<file path="src/rtl/stim_sequencer.sv">
// Plaintext stimulus sequencer: generates pattern blocks, issues them to an AES core, mirrors them and the results into FIFOs.
// Latency: first core_next one cycle after start; plaintext/result visible on the FIFO heads the cycle after the push.
// Backpressure: issue waits for core_ready, no block in flight, plaintext FIFO space and reserved result FIFO space.
//
// Ports: clk/rst_n; control mode, seed, load_seed, burst_len, start, stop; status busy, done,
// issued_count, err_stray; core side core_next, core_block, core_ready, core_result(_valid);
// host side data_require/data/data_empty and result_require/result/result_empty.

// Small first-word-fall-through FIFO; pushes when full and pops when empty are ignored.
module stim_fifo #(
  parameter int W  = 128,
  parameter int AW = 2
) (
  input  logic          clk,
  input  logic          rst_n,
  input  logic          push,
  input  logic [W-1:0]  wdat,
  input  logic          pop,
  output logic [W-1:0]  head,
  output logic [AW:0]   count
);
  localparam int DEPTH = 1 << AW;

  logic [W-1:0]  mem [DEPTH];
  logic [AW-1:0] wr_ptr;
  logic [AW-1:0] rd_ptr;
  logic          do_push;
  logic          do_pop;

  assign do_pop  = pop & (count != '0);
  assign do_push = push & (count != (AW+1)'(DEPTH));
  assign head    = mem[rd_ptr];

  always_ff @(posedge clk or negedge rst_n) begin
    if (!rst_n) begin
      for (int i = 0; i < DEPTH; i++) mem[i] <= '0;
      wr_ptr <= '0;
      rd_ptr <= '0;
      count  <= '0;
    end else begin
      if (do_push) begin
        mem[wr_ptr] <= wdat;
        wr_ptr      <= wr_ptr + 1'b1;
      end
      if (do_pop) rd_ptr <= rd_ptr + 1'b1;
      case ({do_push, do_pop})
        2'b10:   count <= count + 1'b1;
        2'b01:   count <= count - 1'b1;
        default: count <= count;
      endcase
    end
  end
endmodule

module stim_sequencer #(
  parameter int                DATA_W    = 128,
  parameter int                DATA_AW   = 2,
  parameter int                RES_AW    = 3,
  parameter logic [DATA_W-1:0] SEED      = 128'hab7240f9_c5e0bb5e_ee8e34b6_bb84cfb0,
  parameter logic [DATA_W-1:0] LFSR_TAPS = 128'ha0000014_00000000_00000000_00000000
) (
  input  logic              clk,
  input  logic              rst_n,
  input  logic [1:0]        mode,
  input  logic [DATA_W-1:0] seed,
  input  logic              load_seed,
  input  logic [15:0]       burst_len,
  input  logic              start,
  input  logic              stop,
  output logic              busy,
  output logic              done,
  output logic [15:0]       issued_count,
  output logic              err_stray,
  output logic              core_next,
  output logic [DATA_W-1:0] core_block,
  input  logic              core_ready,
  input  logic [DATA_W-1:0] core_result,
  input  logic              core_result_valid,
  input  logic              data_require,
  output logic [DATA_W-1:0] data,
  output logic              data_empty,
  input  logic              result_require,
  output logic [DATA_W-1:0] result,
  output logic              result_empty
);
  typedef enum logic [1:0] {IDLE, RUN, DRAIN, DONE} state_e;
  typedef enum logic [1:0] {M_LFSR, M_CNT, M_FIXED, M_WALK} mode_e;

  state_e            state_q, state_d;
  mode_e             mode_q;
  logic [15:0]       burst_q;
  logic [DATA_W-1:0] gen_q, gen_d;
  logic              in_flight;
  logic              idle_like;
  logic              issue;
  logic              data_full;
  logic              res_room;
  logic [DATA_AW:0]  data_count;
  logic [RES_AW:0]   res_count;
  logic [15:0]       count_inc;

  assign idle_like = (state_q == IDLE) || (state_q == DONE);
  assign data_full = data_count == (DATA_AW+1)'(1 << DATA_AW);
  // Space is reserved for the in-flight result so the result FIFO can never overflow.
  assign res_room  = ({1'b0, res_count} + (RES_AW+2)'(in_flight)) < (RES_AW+2)'(1 << RES_AW);
  assign issue     = (state_q == RUN) & ~stop & core_ready & ~in_flight & ~data_full & res_room;
  assign count_inc = issued_count + 16'd1;

  assign core_next  = issue;
  assign core_block = gen_q;
  assign busy       = (state_q == RUN) || (state_q == DRAIN);
  assign done       = (state_q == DONE);
  assign data_empty   = (data_count == '0);
  assign result_empty = (res_count == '0);

  always_comb begin
    state_d = state_q;
    case (state_q)
      IDLE, DONE: if (start) state_d = RUN;
      RUN: begin
        if (stop) state_d = DRAIN;
        else if (issue && (burst_q != 16'd0) && (count_inc == burst_q)) state_d = DRAIN;
      end
      // A result arriving this cycle empties the pipe, so leave without waiting a cycle.
      DRAIN: if (!in_flight || core_result_valid) state_d = DONE;
      default: state_d = IDLE;
    endcase
  end

  always_comb begin
    gen_d = gen_q;
    if (idle_like && load_seed) begin
      // Zero is a lock-up state for LFSR and walking-one, so substitute 1.
      if ((seed == '0) && ((mode == 2'(M_LFSR)) || (mode == 2'(M_WALK))))
        gen_d = DATA_W'(1);
      else
        gen_d = seed;
    end else if (issue) begin
      case (mode_q)
        M_LFSR:  gen_d = {gen_q[DATA_W-2:0], ^(gen_q & LFSR_TAPS)};
        M_CNT:   gen_d = gen_q + DATA_W'(1);
        M_FIXED: gen_d = gen_q;
        default: gen_d = {gen_q[DATA_W-2:0], gen_q[DATA_W-1]};
      endcase
    end
  end

  always_ff @(posedge clk or negedge rst_n) begin
    if (!rst_n) begin
      state_q      <= IDLE;
      gen_q        <= SEED;
      mode_q       <= M_LFSR;
      burst_q      <= '0;
      issued_count <= '0;
      in_flight    <= 1'b0;
      err_stray    <= 1'b0;
    end else begin
      state_q <= state_d;
      gen_q   <= gen_d;
      if (idle_like && start) begin
        mode_q       <= mode_e'(mode);
        burst_q      <= burst_len;
        issued_count <= '0;
      end else if (issue && (issued_count != 16'hFFFF)) begin
        issued_count <= count_inc;
      end
      if (issue) in_flight <= 1'b1;
      else if (core_result_valid) in_flight <= 1'b0;
      if (core_result_valid && !in_flight) err_stray <= 1'b1;
    end
  end

  stim_fifo #(.W(DATA_W), .AW(DATA_AW)) u_data_fifo (
    .clk   (clk),
    .rst_n (rst_n),
    .push  (issue),
    .wdat  (gen_q),
    .pop   (data_require),
    .head  (data),
    .count (data_count)
  );

  stim_fifo #(.W(DATA_W), .AW(RES_AW)) u_res_fifo (
    .clk   (clk),
    .rst_n (rst_n),
    .push  (core_result_valid),
    .wdat  (core_result),
    .pop   (result_require),
    .head  (result),
    .count (res_count)
  );
endmodule

</file>
<file path="config.mk">
export PLATFORM = ihp-sg13g2
export DESIGN_NAME = stim_sequencer
export DESIGN_NICKNAME = d
export VERILOG_FILES = /design/src/rtl/stim_sequencer.sv
export SDC_FILE = /design/constraint.sdc
export NUM_CORES = 2
export LEC_CHECK = 0
export BUFFER_PORTS_ARGS = -buffer_cell sg13g2_buf_4
export CAP_MARGIN = 25
export CELL_PAD_IN_SITES_DETAIL_PLACEMENT = 1
export CELL_PAD_IN_SITES_GLOBAL_PLACEMENT = 1
export CORE_MARGIN = 24
export CORE_UTILIZATION = 47
export DETAILED_ROUTE_END_ITERATION = 16
export HOLD_SLACK_MARGIN = 0.05
export PLACE_DENSITY_LB_ADDON = 0.1
export RECOVER_POWER = 100
export SLEW_MARGIN = 10
export SYNTH_ARGS = -nofsm -noshare
export SYNTH_HDL_FRONTEND = slang
export SYNTH_HIERARCHICAL = 1
export SYNTH_SLANG_ARGS = --single-unit
</file>
<file path="constraint.sdc">
create_clock -name clk -period 1.6 [get_ports clk]
set_input_delay 0.08 -clock clk [delete_from_list [all_inputs] [get_ports clk]]
set_output_delay 0.08 -clock clk [all_outputs]
set_load 0.02 [all_outputs]
</file>
==> out/metrics.cfg <==
[status]
status = finished with violations
violations = max-fanout violations, negative setup slack

[clock_network]
cts_buffer_depth = 4
cts_tree = built
cts_made_buffers = 264
clk_pin_slew_ns = 0.03
cts.sinks = 1719
clk_latency_ns = 0.46
h-tree-depth = 5
root_buffer = buf_16

[hold_path]
hp-class = in -> reg
worstHoldPathCells = 3
min_from = seed[34]
hold_path_end = core_block[34]

[worst_setup_path]
r2r-start = core_block[11]
crit_chain = dlygate4sd3_1 -> buf_1 -> buf_1 -> buf_1 -> buf_1 -> dlygate4sd1_1 -> buf_1 -> buf_1 -> buf_8
worst_path_max_delay_cell = buf_1
max_stage_delay_ns = 0.46
path_class = in -> async
reg2regPathDepth = 10
cpLargestDelayFamily = buffers and inverters
worstPathRequired_ns = 1.93
critPathMostFrequentCell = buf_1
cp.arrival_ns = 2.24
critical_path_buf_inv_count = 9
rr_endpoint = core_block[78]
worst_setup_path_start_kind = input port
end_kind = async pin
crit_path_max_fanout = 8
reg2reg_slack_ns = -0.27

[power_and_ir_drop]
p_leak_nw = 9587
power_switching_mw = 54.90
p_total_mw = 214.8
max-vdd-ir-drop_mv = 25.05
powerDensity_nw_per_um2 = 1101
cellInternalPower_mw = 159.9
switching_share = 0.2555
pwr-share-comb = 0.385
clockPowerShare = 0.177
seq_power_share = 0.437

[place]
port_buffers = 688
place_inst = 7261
post-dp-hpwl_um = 287100
placement.cell_area_um2 = 169500
gp_congestion = 0.5674

[global_route]
overflow = 0
grt_usage = 0.1233
grt_pass1_wl_um = 549100
grt_antenna_before_repair = 2
grt_pass1_vias = 63188
grt_max_degree = 17

[flow_run]
cap_violations = 0

[layout]
final_common_cell = dfrbpq_1
final_cells = 8052
fillCellCount = 17289
antenna_cells = 0
layout_common_cells = dfrbpq_1 (1,689), mux2_1 (1,636), buf_1 (932)
fin_nets = 8327
drive_above_1_share = 0.2263
seqCellArea_um2 = 84270
final_cell_area_um2 = 195100
area_growth_pct = 26.30
final_util = 0.5963
multi_input_area_um2 = 59330

[route]
drtIter0Drc = 2852
firstDrtPassIters = 5
antenna_left = 0
routed_wl_um = 382700
vias = 57127
wl_per_cell_um = 47.53
drc_errors = 0
vias_per_cell = 7.095

[die]
rows = 151
placeableCoreArea_um2 = 327100
die_height_um = 621.3
floorplan.initialDensity = 0.4722
fp.dieW_um = 621.3
n_tap_cell = 0
ios = 689
die_area_um2 = 386000

[sta]
clock_skew_ns = 0.01467
worst_slew_pin_slew_ns = 0.5682
drv_fanout = 1
max_slew_margin = 0.7734
fin_ws_ns = -0.3097
hold_violations = 0
setup_tns_ns = -108.67
min_period_ns = 1.910
rsz0062_at_grt = true
finalCritPeriodShare = 1.194
drv_slew = 0
fmax_mhz = 523.7
setup_viol = 1340

[logic_synthesis]
yosys_warnings = 5
synth_nets = 6183
syn_area_per_cell_um2 = 26.18
ys.flop_type = dfrbpq_1
synth_seq_cells = 1719
ys_seq_area_frac = 0.5452
netlist_instances = 5900
yosysTopAreaCell = dfrbpq_1
synth_top_area_share = 0.5452
synthTopCellsByArea = dfrbpq_1 (55%), mux2_1 (20%), mux4_1 (9.5%)
netlist_area_um2 = 154500
synth_cell_type_count = 41

## cells by family (layout without fill, tap and decap cells)
kind of cell	Yosys count	count (layout)	share of synthesized area
AOI/OAI and AO/OA	432	432	0.02878
xor gates and xnor gates	88	88	0.008270
buffers and inverters	808	2960	0.07492
DFF	1719	1719	0.5452
muxes	2104	2104	0.2968
and+or+nand+nor	749	749	0.04603
## per-stage QoR
| stage | hold slack, ns | worst slack (ns) |
|---|---|---|
| final | 0.1995 | -0.3097 |
| after global routing | 0.06698 | -0.4014 |
| after CTS | 0.05014 | -0.3116 |
| after detailed placement | 0.2445 | -0.3452 |
| after global placement | 0.2450 | -0.3058 |
| after floorplan | 0.1514 | -0.03548 |
## registers in the layout, indices dropped and copies added (netlist names)
name,count
u_data_fifo/rd_ptr,2
u_data_fifo/count,3
state_q,2
u_res_fifo/mem,1024
burst_q,16
err_stray,1
u_res_fifo/count,4
u_data_fifo/wr_ptr,2
u_res_fifo/rd_ptr,3
u_data_fifo/mem,512
issued_count,16
in_flight,1
core_block,128
u_res_fifo/wr_ptr,3
mode_q,2
## layer usage
metal	track usage	vias to the layer above	routed length [um]
Metal2	0.2959	28494	201600
Metal5	0.0001908	-	361
Metal1	-	27712	-
Metal3	0.2034	899	173300
Metal4	0.001690	22	7416
## worst max path at each step
stage	from	to	slack [ns]	cells past startpoint
after detailed placement	u_res_fifo/count[3]	u_data_fifo/mem[89]	-0.35	12
after floorplan	state_q[0]	u_data_fifo/mem[335]	-0.04	15
after CTS	core_block[11]	core_block[99]	-0.31	9
final	rst_n	u_res_fifo/mem[721]	-0.31	9
after global placement	core_block[14]	core_block[109]	-0.31	11
after global routing	core_block[11]	core_block[78]	-0.40	10
## worst register-to-register path, stage delays in order (launching register included)
cell and delay [ns]:
dfrbpq_1 0.17, nand2b_2 0.14, nor3_2 0.17, nand4_1 0.33
buf_4 0.17, or4_1 0.21, buf_8 0.12, buf_8 0.08
nor4_2 0.12, xnor2_1 0.12, o21ai_1 0.09
## what timing repair did
| action | 4_1_cts | 5_1_grt |
|---|---|---|
| setup endpoints to repair | 477 | 716 |
| resized for setup | 563 | 251 |
| hold endpoints to repair | 1214 | 0 |
| hold buffers | 329 | 0 |
| setup buffers | 111 | 101 |
| pin swaps | 57 | 42 |
## power groups by stage
stage	combinational, mW	clock [mW]	sequential [mW]
2_1_floorplan	46.1	0	91.9
3_3_place_gp	71.5	0	93.8
3_5_place_dp	72.1	0	94.2
4_1_cts	81.0	38.2	93.9
5_1_grt	87.7	39.8	95.4
6_report	82.8	38.1	94.0
## synthesized netlist by cell type (64+ instances only)
library cell  count
a21oi_1         113
a22oi_1          64
buf_1           340
buf_16          105
buf_2           127
buf_8            77
dfrbpq_1       1719
inv_1           103
mux2_1         1720
mux4_1          384
nand2_1         114
nand3_1          75
nor2_1          138
nor3_1           67
nor4_1           76
o21ai_1         171
## final cells by class
class,instances,share of cell area
flip-flops and latches,1719,0.4320
multi-input cells,3373,0.3041
repair buffers,2583,0.1975
clock buffers,273,0.06348
inverters,103,0.002902
clock inverters,1,0.00002790
Note: power is estimated with default switching activity, not from simulation.
